==> config.mk <==
export PLATFORM = asap7
export DESIGN_NAME = brent_frame_accumulator
export DESIGN_NICKNAME = d
export VERILOG_FILES = /design/src/rtl/brent_frame_accumulator.sv
export SDC_FILE = /design/constraint.sdc
export NUM_CORES = 1
export LEC_CHECK = 0
export ABC_AREA = 1
export BUFFER_PORTS_ARGS = -buffer_cell BUFx2_ASAP7_75t_R
export CORE_ASPECT_RATIO = 1.25
export CORE_UTILIZATION = 44
export CORNER = TC
export CTS_CLUSTER_DIAMETER = 10
export DETAILED_ROUTE_END_ITERATION = 6
export PLACE_DENSITY = 0.7
export REMOVE_ABC_BUFFERS = 1
export SLEW_MARGIN = 20
export SYNTH_ARGS = -nofsm -noshare
export SYNTH_HDL_FRONTEND = slang
export SYNTH_SLANG_ARGS = --single-unit
==> constraint.sdc <==
# times in ps, capacitances in fF
create_clock -name clk -period 610 [get_ports clk]
set_input_delay 61 -clock clk [delete_from_list [all_inputs] [get_ports clk]]
set_output_delay 61 -clock clk [all_outputs]
set_load 1 [all_outputs]
==> src/rtl/brent_frame_accumulator.sv <==
// ============================================================================
// brent_frame_accumulator
// ----------------------------------------------------------------------------
// Purpose:
//   Accumulates frames of COUNT_N unsigned 16-bit samples into a
//   (16+HI_W)-bit total. The low word is summed through a 16-bit Brent-Kung
//   adder (XVIbitbrent). Its carry-out increments an HI_W-bit upper counter.
//   The finished total is presented on a valid/ready port. The block does
//   not accept samples until that total has been handed off.
//
// Parameters:
//   COUNT_N : samples per frame (2..65535)
//   HI_W    : width of the upper carry counter (total width = 16+HI_W)
//
// Ports:
//   clk          in   rising-edge clock
//   reset_n      in   asynchronous active-low reset
//   clear        in   synchronous frame abort (ignored while a total is held)
//   in_valid     in   in_data valid
//   in_ready     out  a sample can be accepted this cycle
//   in_data      in   16-bit unsigned sample
//   out_valid    out  frame total available
//   out_ready    in   downstream accepts the total
//   out_sum      out  frame total {acc_hi, acc_lo}
//   out_overflow out  a carry was lost out of acc_hi during the frame
//
// Build option:
//   BRENT_ACC_SATURATE_EN - when defined, an overflowed frame reports an
//   all-ones total. When undefined, the total wraps modulo 2^(16+HI_W).
// ============================================================================

// 16-bit Brent-Kung prefix adder: sum = A + B, cout = carry out of bit 15.
module XVIbitbrent (
    input  logic [15:0] A,
    input  logic [15:0] B,
    output logic [15:0] sum,
    output logic        cout
);

    // Brent-Kung carry tree. The up-sweep builds power-of-two block prefixes.
    // The down-sweep fills in the remaining positions. Both sweeps update in
    // place, because each step reads only a lower index that is already final
    // for the span it needs.
    function automatic logic [16:0] bk_add(input logic [15:0] a, input logic [15:0] b);
        logic [15:0] g;
        logic [15:0] p;
        logic [15:0] hp;
        logic [15:0] c;
        int          s;
        g  = a & b;
        p  = a | b;
        hp = a ^ b;
        for (int l = 0; l < 4; l++) begin
            s = 2 << l;
            for (int i = s - 1; i < 16; i += s) begin
                g[i] = g[i] | (p[i] & g[i - (s >> 1)]);
                p[i] = p[i] & p[i - (s >> 1)];
            end
        end
        for (int l = 2; l >= 0; l--) begin
            s = 2 << l;
            for (int i = s + (s >> 1) - 1; i < 16; i += s) begin
                g[i] = g[i] | (p[i] & g[i - (s >> 1)]);
                p[i] = p[i] & p[i - (s >> 1)];
            end
        end
        // g[i] now holds the carry out of bit i.
        c = {g[14:0], 1'b0};
        return {g[15], hp ^ c};
    endfunction

    logic [16:0] res_s;

    // Purely combinational add.
    always_comb begin
        res_s = bk_add(A, B);
    end

    assign sum  = res_s[15:0];
    assign cout = res_s[16];

endmodule

module brent_frame_accumulator #(
    parameter int COUNT_N = 8,
    parameter int HI_W    = 8
) (
    input  logic               clk,
    input  logic               reset_n,
    input  logic               clear,
    input  logic               in_valid,
    output logic               in_ready,
    input  logic [15:0]        in_data,
    output logic               out_valid,
    input  logic               out_ready,
    output logic [16+HI_W-1:0] out_sum,
    output logic               out_overflow
);

    localparam int TOT_W = 16 + HI_W;
    localparam logic [15:0] LAST_CNT = 16'(COUNT_N - 1);

    typedef enum logic {
        ST_ACCUM = 1'b0,
        ST_HOLD  = 1'b1
    } state_t;

    state_t            state_q, state_d;
    logic [15:0]       acc_lo_q, acc_lo_d;
    logic [HI_W-1:0]   acc_hi_q, acc_hi_d;
    logic [15:0]       count_q, count_d;
    logic              ovf_q, ovf_d;
    logic [TOT_W-1:0]  out_sum_q, out_sum_d;
    logic              out_ovf_q, out_ovf_d;

    logic [15:0]       add_sum_s;
    logic              add_cout_s;
    logic              accept_s;
    logic [HI_W-1:0]   hi_inc_s;
    logic              ovf_next_s;
    logic [TOT_W-1:0]  total_s;

    XVIbitbrent u_adder (
        .A    (acc_lo_q),
        .B    (in_data),
        .sum  (add_sum_s),
        .cout (add_cout_s)
    );

    assign in_ready     = (state_q == ST_ACCUM);
    assign out_valid    = (state_q == ST_HOLD);
    assign out_sum      = out_sum_q;
    assign out_overflow = out_ovf_q;
    assign accept_s     = in_valid & in_ready;

    // Upper-word update, sticky lost-carry flag and the frame total that would
    // be presented if this accept closes the frame.
    always_comb begin
        hi_inc_s   = acc_hi_q + HI_W'(add_cout_s);
        ovf_next_s = ovf_q | ((&acc_hi_q) & add_cout_s);
`ifdef BRENT_ACC_SATURATE_EN
        if (ovf_next_s) begin
            total_s = {TOT_W{1'b1}};
        end else begin
            total_s = {hi_inc_s, add_sum_s};
        end
`else
        total_s = {hi_inc_s, add_sum_s};
`endif
    end

    // Next-state logic for the ACCUM/HOLD controller and the accumulator.
    always_comb begin
        state_d   = state_q;
        acc_lo_d  = acc_lo_q;
        acc_hi_d  = acc_hi_q;
        count_d   = count_q;
        ovf_d     = ovf_q;
        out_sum_d = out_sum_q;
        out_ovf_d = out_ovf_q;
        case (state_q)
            ST_ACCUM: begin
                if (clear) begin
                    // Abort the frame. A sample offered in the same cycle is dropped.
                    acc_lo_d = 16'd0;
                    acc_hi_d = {HI_W{1'b0}};
                    count_d  = 16'd0;
                    ovf_d    = 1'b0;
                end else if (accept_s) begin
                    acc_lo_d = add_sum_s;
                    acc_hi_d = hi_inc_s;
                    count_d  = count_q + 16'd1;
                    ovf_d    = ovf_next_s;
                    if (count_q == LAST_CNT) begin
                        out_sum_d = total_s;
                        out_ovf_d = ovf_next_s;
                        state_d   = ST_HOLD;
                    end else begin
                        state_d   = ST_ACCUM;
                    end
                end else begin
                    state_d = ST_ACCUM;
                end
            end
            ST_HOLD: begin
                // The presented total survives clear and is released only by
                // the handshake.
                if (out_ready) begin
                    acc_lo_d = 16'd0;
                    acc_hi_d = {HI_W{1'b0}};
                    count_d  = 16'd0;
                    ovf_d    = 1'b0;
                    state_d  = ST_ACCUM;
                end else begin
                    state_d  = ST_HOLD;
                end
            end
            default: begin
                state_d  = ST_ACCUM;
                acc_lo_d = 16'd0;
                acc_hi_d = {HI_W{1'b0}};
                count_d  = 16'd0;
                ovf_d    = 1'b0;
            end
        endcase
    end

    // State and datapath registers.
    always_ff @(posedge clk or negedge reset_n) begin
        if (!reset_n) begin
            state_q   <= ST_ACCUM;
            acc_lo_q  <= 16'd0;
            acc_hi_q  <= {HI_W{1'b0}};
            count_q   <= 16'd0;
            ovf_q     <= 1'b0;
            out_sum_q <= {TOT_W{1'b0}};
            out_ovf_q <= 1'b0;
        end else begin
            state_q   <= state_d;
            acc_lo_q  <= acc_lo_d;
            acc_hi_q  <= acc_hi_d;
            count_q   <= count_d;
            ovf_q     <= ovf_d;
            out_sum_q <= out_sum_d;
            out_ovf_q <= out_ovf_d;
        end
    end

endmodule

==> impl_metrics.csv, run 1 <==
group,metric,value,unit
outcome,status,"finished clean",
setup_path,crit_chain,"INVx1 -> AND2x2 -> FAx1 -> NOR3x1 -> OAI21x1 -> NAND2x1 -> INVx1 -> OA21x2 -> OAI21x1 -> FAx1 -> INVx1 -> AO32x1",
job,cap_violations,0,
yosys,syn_area_per_cell,0.1364,sq um
route,wl,1009,um
yosys,synth_top_cell_area_share,0.4422,
clocking,ctsHoldBuffers,0,
placement,hpwl,735.4,um
setup_path,worst-r2r-setup-slack,229,ps
timing,tightestPinTransition,208.8,ps
setup_path,r2r_cells,12,
timing,finalClockSkew,3.799,ps
yosys,ys_seq_area_frac,0.4422,
yosys,synth-seq-cells,67,
clocking,cts_tree,"done",
setup_path,r2r_end,"acc_lo_q[14]",
clocking,clk_pin_slew,20,ps
yosys,synth.top_cells.by_count,"80 x INVx1, 67 x DFFASRHQNx1, 54 x NOR2x1",
setup_path,endpoint,"acc_lo_q[14]",
timing,hold_viol,0,
route,viasPerCell,6.093,
placement,io_buffers,47,
finish,syn2layout_area_growth,17.54,%
clocking,ctsLongestPathBuffers,2,
setup_path,slowest_stage,"DFFASRHQNx1",
setup_path,critPathKind,"reg2reg",
setup_path,crit_path_frequent_cell,"INVx1",
yosys,ys_types,29,
power,ir_worst_vdd,1848,uV
finish,nets,565,
clocking,cts_sinks,67,
yosys,async_flop_share,1.000,
route,drt-initial-drc-count,53,
floorplanning,chipWidth,12.22,um
floorplanning,die_area,180.5,sq um
yosys,synth_cells,421,
finish,antennaDiodeCount,0,
route,drt_first_pass_iters,3,
global_routing,grt_pass1_vias,3847,
timing,slew_headroom,0.3475,
finish,utilization,0.5240,
min_path,min_path_type,"in2reg",
yosys,yosysWarnings,1,
yosys,syn_area,57.43,sq um
clocking,cts_resized,0,
setup_path,r2r-start,"acc_lo_q[0]",
setup_path,path_buf_inv,3,
yosys,synth_area_leaders,"DFFASRHQNx1 44%, NOR2x1 8.2%, NAND2x1 7.5%",
route,vias,3857,
floorplanning,start_util,0.4458,
timing,setup_viol,0,
global_routing,grt_max_degree,68,
clocking,cts_buffers,9,
setup_path,crit_arrival,425,ps
clocking,post-cts-setup-buffer-count,0,
floorplanning,die_h,14.77,um
timing,finalMaxSlewViolations,0,
global_routing,gr-total-overflow,0,
setup_path,crit_fanout,2,
timing,setup_tns,0,ps
setup_path,path_delay_family,"compound AO/OA/AOI/OAI gates",
global_routing,grt_use_total,0.07372,
setup_path,cp-end-kind,"register",
route,route.detailed.drc,0,
route,postRouteAntennaNets,0,
setup_path,worstSetupPathDepth,12,
yosys,ys.flop_type,"DFFASRHQNx1",
clocking,htreeDepth,3,
timing,finalCriticalPeriod,381.3,ps
floorplanning,rows,47,
placement,routabilityCongestion,0.5162,
timing,max_freq,2623,MHz
finish,drive_gt1_frac,0.1948,
setup_path,cp-startpoint,"acc_lo_q[0]",
clocking,clock_latency,62,ps
route,wl_per_cell,1.594,um
floorplanning,placeableCoreArea,128.8,sq um
setup_path,cp_data_required_time,653,ps
global_routing,grt_pass1_wl,1708,um
yosys,yosysTopAreaCell,"DFFASRHQNx1",
power,p_leak,45.47,nW
clocking,cts-root-buf,"BUFx4",
timing,period_share,0.6251,
setup_path,cpPeakStageDelay,63,ps
floorplanning,ios,48,
yosys,yosysMostFrequentCell,"INVx1",
power,power_density,4627,mW/mm^2
setup_path,cp-start-kind,"register",
timing,rsz0062_at_grt,"false",
registers in the layout, indices dropped and copies added (netlist names):
name and cells:
out_sum 24, acc_lo_q 16, count_q 16, acc_hi_q 8, out_overflow 1, out_valid 1
ovf_q 1
power breakdown:
part	leakage, nW	internal, W	switching, W
Combinational	32.6	0.0000428	0.0000532
Clock	2.07	0.0000478	0.0000438
Sequential	10.8	0.000113	0.0000114
placed cells by master, fill, tap and decap left out, drive strengths merged, types with 4 or more instances in the layout:
| cell type | count |
|---|---|
| AO21 | 24 |
| OR2 | 4 |
| TIEHI | 67 |
| AND3 | 4 |
| DFFASRHQN | 67 |
| FA | 8 |
| AO32 | 21 |
| AND2 | 5 |
| AOI21 | 14 |
| BUF | 62 |
| NAND2 | 50 |
| INV | 93 |
| NOR2 | 54 |
| XOR2 | 7 |
| OAI22 | 8 |
| OAI21 | 25 |
| XNOR2 | 7 |
worst min-delay path by stage:
stage / startpoint / to / slack, ps / cells past startpoint
2_1_floorplan: reset_n / acc_hi_q[0] / 40 / 0
3_3_place_gp: count_q[14] / count_q[14] / 62 / 1
3_5_place_dp: count_q[14] / count_q[14] / 63 / 1
4_1_cts: out_ready / out_valid / 36 / 3
5_1_grt: out_ready / out_valid / 35 / 3
6_report: out_ready / out_valid / 37 / 3
routing by layer:
metal  wire, um  track usage  part of all wire
M7            0            0                 0
M3          540       0.1606              0.54
M5           42      0.03046             0.042
M2          351       0.1506              0.35
M4           76      0.01701             0.075
M6            0            0                 0
per-stage QoR:
step | setup WS, ps | std cells | hold slack [ps] | instance area [sq um] | total power, W
finish | 228.7 | 633 | 37.36 | 67.51 | 0.0003124
global route | 208.3 | 633 | 34.65 | 67.51 | 0.0003256
CTS | 227.5 | 633 | 35.87 | 67.51 | 0.0003146
detailed placement | 221.1 | 619 | 63.10 | 65.86 | 0.0002240
global placement | 223.8 | 619 | 62.33 | 65.86 | 0.0002227
floorplan | 190.6 | 476 | 39.84 | 59.52 | 0.0002002
final cells by class:
cell class | instances | area, sq um
clock inverter | 1 | 0.07290
clock buffer | 13 | 1.575
inverter | 92 | 4.228
fill | 708 | 61.32
tie | 67 | 2.931
sequential | 67 | 25.40
tap | 94 | 2.741
timing repair buffer | 49 | 3.601
multi-input combinational | 250 | 26.96
worst reg2reg max path: cells and delay by family, from the launching register on:
family	cells	stage delay, ps
AOI/OAI and AO/OA	4	94
adders and majority gates	2	83
and+or+nand+nor	3	76
DFF	1	63
buffers and inverters	3	47
kinds of logic after synthesis:
logic type / Yosys count / share of synthesized area
AOI/OAI and AO/OA: 101 / 0.1988
xor gates and xnor gates: 14 / 0.03935
adders and majority gates: 8 / 0.02843
buffers and inverters: 103 / 0.08759
DFF: 67 / 0.4422
other: 1 / 0.0007616
and+or+nand+nor: 127 / 0.2028
(Power assumes the default switching activity.)
==> run 2: changes to the inputs <==
ABC_AREA = 0   (was 1)
PLACE_DENSITY = 0.73   (was 0.7)
clock period = 311 ps   (was 610 ps; I/O delays follow)
==> run 2 against run 1 <==
The run now ends with negative setup slack unresolved. Design area rose by 15%. Wire length rose by 21%. Global-route usage rose by 0.99 points. Die area rose by 3.1%. Combinational power rose to 3.9 times the previous value. Critical path depth rose by 2. Critical endpoint is now out_sum[15]. Via count rose by 18%. Cell count rose by 12%.
==> impl_metrics.csv, run 2 <==
group,metric,value,unit
outcome,status,"complete, but fails checks",
outcome,violations,"negative setup slack",
route,wl_per_cell,1.721,um
yosys,syn_area,59.50,sq um
placement,dp.cells,682,
yosys,yosysWarnings,1,
setup_path,r2r-start,"acc_lo_q[0]",
yosys,ys_seq_area_frac,0.4269,
setup_path,crit_arrival,468,ps
setup_path,cp-end-kind,"register",
global_routing,grt_max_degree,42,
route,viasPerCell,6.389,
finish,final_common_cell,"BUFx3",
clocking,cts_sinks,67,
timing,finalCriticalPeriod,423.1,ps
yosys,yosysTopAreaCell,"DFFASRHQNx1",
clocking,clock_latency,64,ps
floorplanning,chipWidth,12.40,um
route,drt_first_pass_iters,4,
placement,io_buffers,47,
power,p_leak,63.75,nW
route,drt-initial-drc-count,79,
finish,nets,640,
floorplanning,placeableCoreArea,131.6,sq um
clocking,cts_tree,"done",
finish,stdcell_count,710,
floorplanning,start_util,0.4522,
setup_path,crit_fanout,3,
timing,hold_viol,0,
yosys,async_flop_share,1.000,
placement,hpwl,898.9,um
yosys,ys.flop_type,"DFFASRHQNx1",
global_routing,grt_pass1_vias,4504,
finish,largest_register_ffs,24,
floorplanning,rows,47,
global_routing,grt_use_total,0.08366,
setup_path,r2r_end,"out_sum[15]",
finish,antennaDiodeCount,0,
min_path,min_path_type,"in2async",
finish,drive_gt1_frac,0.3831,
timing,rsz0062_at_grt,"true",
floorplanning,die_area,186.0,sq um
route,postRouteAntennaNets,0,
timing,slew_headroom,0.6520,
clocking,htreeDepth,3,
placement,routabilityCongestion,0.5313,
finish,final_cell_mix,"73 x BUFx3, 67 x INVx1, 67 x DFFASRHQNx1, 67 x TIEHIx1, 51 x BUFx2",
finish,design_area,77.46,sq um
yosys,synth.top_cells.by_count,"67 x DFFASRHQNx1, 67 x INVx1, 38 x AO21x1",
job,cap_violations,0,
yosys,synth-seq-cells,67,
placement,placedInstanceArea,73.99,sq um
route,wl,1222,um
route,vias,4536,
clocking,ctsLongestPathBuffers,2,
clocking,cts_buffers,9,
yosys,syn_area_per_cell,0.1420,sq um
clocking,cts-root-buf,"BUFx4",
timing,finalMaxSlewViolations,0,
yosys,synth_area_leaders,"DFFASRHQNx1 43%, AO21x1 5.6%, INVx1 4.9%",
route,route.detailed.drc,0,
floorplanning,ios,48,
floorplanning,die_h,15.00,um
timing,tightestPinTransition,111.4,ps
timing,max_freq,2364,MHz
setup_path,cp_data_required_time,356,ps
yosys,synth_cells,419,
global_routing,gr-total-overflow,0,
timing,period_share,1.360,
clocking,clk_pin_slew,23,ps
setup_path,worst-r2r-setup-slack,-112,ps
timing,finalClockSkew,4.789,ps
timing,fin_ws,-112.1,ps
global_routing,grt_pass1_wl,2020,um
setup_path,critPathKind,"reg2reg",
power,power_density,10440,mW/mm^2
yosys,synth_top_cell_area_share,0.4269,
finish,syn2layout_area_growth,30.19,%
power,ir_worst_vdd,4483,uV
setup_path,cp-start-kind,"register",
yosys,ys_types,38,
timing,setup_viol,44,
setup_path,r2r_cells,14,
## run 2: changes by cell type in the layout (fill, tap and decap cells not counted), moves of 10 or more
cell and change:
AO21x1 +14, AO32x1 -14, BUFx3 +71, INVx1 -13, INVx2 -10, NAND2x1 -32, NOR2x1 -36, OA21x2 +22
OR3x1 +18
## run 2: kinds of logic after synthesis
group	Yosys count	synth area share
AOI/OAI and AO/OA	123	0.2345
xor gates and xnor gates	21	0.05660
adders and majority gates	15	0.04288
buffers and inverters	86	0.07302
DFF	67	0.4269
other	1	0.0007351
and+or+nand+nor	106	0.1654
## run 2: how the worst max path moves through the flow
stage	from	to	slack (ps)	cells past startpoint
finish	acc_lo_q[0]	out_sum[15]	-112	14
global route	acc_lo_q[0]	out_sum[15]	-127	14
CTS	acc_lo_q[0]	out_sum[15]	-110	14
detailed placement	acc_lo_q[0]	acc_lo_q[14]	-115	13
global placement	acc_lo_q[0]	acc_lo_q[14]	-108	13
floorplan	acc_lo_q[0]	out_sum[14]	-130	13
## run 2: metrics by stage
stage | total power (W) | setup slack [ps] | utilization | setup TNS [ps] | hold WS, ps
after floorplan | 0.0004786 | -130.4 | - | -3497 | 9.937
after global placement | 0.0005812 | -108.0 | 0.5624 | -2704 | 53.36
after detailed placement | 0.0005872 | -114.9 | 0.5624 | -2900 | 53.99
after CTS | 0.0008059 | -109.9 | 0.5874 | -2602 | 8.459
after global routing | 0.0008355 | -126.7 | 0.5888 | -3141 | 7.042
final | 0.0008083 | -112.1 | 0.5888 | -2603 | 9.348
## run 2: cell type report
type	instances	area, sq um
Sequential cell	67	25.40
Fill cell	677	54.11
Clock buffer	14	1.852
Multi-Input combinational cell	266	30.03
Timing Repair Buffer	133	11.42
Clock inverter	2	0.1604
Tap cell	94	2.741
Inverter	67	2.931
Tie cell	67	2.931
## run 2: report_power, final
group / internal (W) / switching (W) / leakage [nW]
Combinational: 0.000200 / 0.000174 / 50.5
Sequential: 0.000209 / 0.0000199 / 10.7
Clock: 0.000113 / 0.0000919 / 2.58
Total: 0.000523 / 0.000286 / 63.8
## run 2: metal layers
metal / track usage / routed length [um] / up-vias
M1: - / - / 1716
M2: 0.1714 / 404 / 2543
M3: 0.1854 / 668 / 243
M4: 0.01715 / 108 / 34
M5: 0.03113 / 40 / 0
M6: 0 / 0 / 0
M7: 0 / 0 / -
## run 2: worst max-delay path, stage by stage (launching register included)
cell and delay [ps]:
DFFASRHQNx1 61, INVx1 13, AND2x2 24, FAx1 26
MAJx2 32, MAJx2 26, OAI21x1 14, NAND2x1 18
OAI22x1 18, MAJx2 31, MAJx2 29, FAx1 26
XOR2x2 36, XNOR2x2 30, AO21x1 18
## run 2: what timing repair did
item,CTS,global route
setup buffers,8,2
setup endpoints to repair,47,52
cloned,1,0
pin swaps,28,21
hold buffers,4,0
endpoints found under the hold margin,27,0
resized for setup,4,6
==> run 3: changes to the inputs <==
SETUP_SLACK_MARGIN = 20.0   (was unset)
==> run 3 against run 2 <==
The run still ends with negative setup slack unresolved. Die area is the same. Register-to-register slack barely moved. Worst setup slack worse by 1.4 ps. Largest power group unchanged.
==> impl_metrics.csv, run 3 (synthesis results as in run 2) <==
group,metric,value,unit
outcome,status,"complete, but fails checks",
outcome,violations,"negative setup slack",
finish,drive_gt1_frac,0.3994,
setup_path,cp-start-kind,"register",
route,drt-initial-drc-count,65,
setup_path,r2r_end,"out_sum[15]",
timing,finalCriticalPeriod,424.5,ps
setup_path,crit_fanout,3,
power,power_density,10320,mW/mm^2
job,cap_violations,0,
finish,stdcell_count,720,
placement,hpwl,898.9,um
clocking,clk_pin_slew,23,ps
clocking,cts_buffers,9,
floorplanning,placeableCoreArea,131.6,sq um
clocking,cts-root-buf,"BUFx4",
floorplanning,ios,48,
global_routing,gr-total-overflow,0,
finish,syn2layout_area_growth,33.18,%
floorplanning,start_util,0.4522,
route,vias,4595,
setup_path,r2r_cells,14,
placement,dp.cells,682,
floorplanning,die_area,186.0,sq um
setup_path,critPathKind,"reg2reg",
power,p_leak,67.58,nW
global_routing,grt_pass1_vias,4537,
floorplanning,die_h,15.00,um
timing,finalMaxSlewViolations,0,
timing,fin_hold_ws,9.012,ps
timing,max_freq,2356,MHz
timing,slew_headroom,0.6298,
floorplanning,chipWidth,12.40,um
global_routing,grt_pass1_wl,2057,um
finish,nFillCells,665,
setup_path,endpoint,"out_sum[15]",
route,postRouteAntennaNets,0,
timing,period_share,1.365,
timing,hold_viol,0,
timing,tightestPinTransition,118.5,ps
clocking,cts_sinks,67,
timing,fin_ws,-113.5,ps
setup_path,worst-r2r-setup-slack,-114,ps
global_routing,grt_use_total,0.08540,
clocking,htreeDepth,3,
setup_path,crit_arrival,470,ps
setup_path,r2r-start,"acc_lo_q[0]",
timing,rsz0062_at_grt,"true",
route,wl_per_cell,1.746,um
min_path,min_path_type,"in2reg",
global_routing,grt_max_degree,42,
route,route.detailed.drc,0,
power,ir_worst_vdd,4626,uV
setup_path,cp_data_required_time,356,ps
clocking,clock_latency,64,ps
placement,routabilityCongestion,0.5313,
clocking,ctsLongestPathBuffers,2,
route,wl,1257,um
finish,utilization,0.6023,
timing,setup_viol,47,
route,viasPerCell,6.382,
finish,antennaDiodeCount,0,
setup_path,cp-startpoint,"acc_lo_q[0]",
placement,io_buffers,47,
timing,finalClockSkew,4.752,ps
finish,final_common_cell,"BUFx3",
setup_path,cp-end-kind,"register",
finish,largest_register_ffs,24,
route,drt_first_pass_iters,4,
finish,nets,650,
clocking,cts_tree,"done",
finish,final_cell_mix,"74 x BUFx3, 67 x DFFASRHQNx1, 67 x TIEHIx1",
floorplanning,rows,47,
run 3: changes by cell type in the layout (fill, tap and decap cells not counted), sizes merged:
| cell | before | now |
|---|---|---|
| BUF | 147 | 157 |
run 3: worst min path at each step:
stage / startpoint / to / slack [ps] / cells past startpoint
floorplan: reset_n / acc_hi_q[0] / 10 / 0
global placement: reset_n / out_sum[5] / 53 / 1
detailed placement: reset_n / out_sum[5] / 54 / 1
CTS: out_ready / out_valid / 8 / 4
global route: out_ready / out_valid / 7 / 4
finish: out_ready / out_valid / 9 / 4
run 3: timing repair:
item / CTS / global route
hold buffers: 4 / 0
resized for setup: 19 / 8
endpoints found under the hold margin: 27 / 0
pin swaps: 32 / 19
setup buffers: 11 / 5
setup endpoints to repair: 52 / 58
cloned: 2 / 0
run 3: area by class of cell:
type / count / area, sq um / share of cell area
clock buffer: 14 / 1.852 / 0.02337
tap: 94 / 2.741 / 0.03459
timing repair buffer: 143 / 12.79 / 0.1614
sequential: 67 / 25.40 / 0.3205
inverter: 67 / 2.945 / 0.03717
clock inverter: 2 / 0.1604 / 0.002024
tie: 67 / 2.931 / 0.03698
multi-input combinational: 266 / 30.43 / 0.3840
run 3: metal layers:
metal  up-vias  wire, um  track usage
M1        1736         -            -
M2        2563       420       0.1747
M3         261       687       0.1902
M4          35       108      0.01715
M5           0        40      0.03113
M6           0         0            0
M7           -         0            0
run 3: where the power goes:
| group | total (W) | leakage (nW) | switching, W | internal, W |
|---|---|---|---|---|
| Clock | 0.000206 | 2.58 | 0.0000927 | 0.000113 |
| Sequential | 0.000229 | 10.7 | 0.0000201 | 0.000209 |
| Combinational | 0.000383 | 54.3 | 0.000176 | 0.000206 |
run 3: per-stage QoR:
| stage | setup TNS, ps | setup slack [ps] | total power, W | area (sq um) |
|---|---|---|---|---|
| final | -2918 | -113.5 | 0.0008181 | 79.24 |
| after global routing | -3517 | -129.2 | 0.0008446 | 79.24 |
| after CTS | -2800 | -109.7 | 0.0008133 | 78.40 |
| after detailed placement | -2900 | -114.9 | 0.0005872 | 73.99 |
| after global placement | -2704 | -108.0 | 0.0005812 | 73.99 |
| after floorplan | -3497 | -130.4 | 0.0004786 | 60.97 |
run 3: worst max-delay path, stage by stage, from the launching register on:
cell,delay (ps)
DFFASRHQNx1,62
INVx1,13
AND2x2,24
FAx1,27
MAJx2,33
MAJx2,26
OAI21x1,14
NAND2x1,18
OAI22x1,18
MAJx2,31
MAJx2,29
FAx1,25
XOR2x2,37
XNOR2x2,30
AO21x1,17
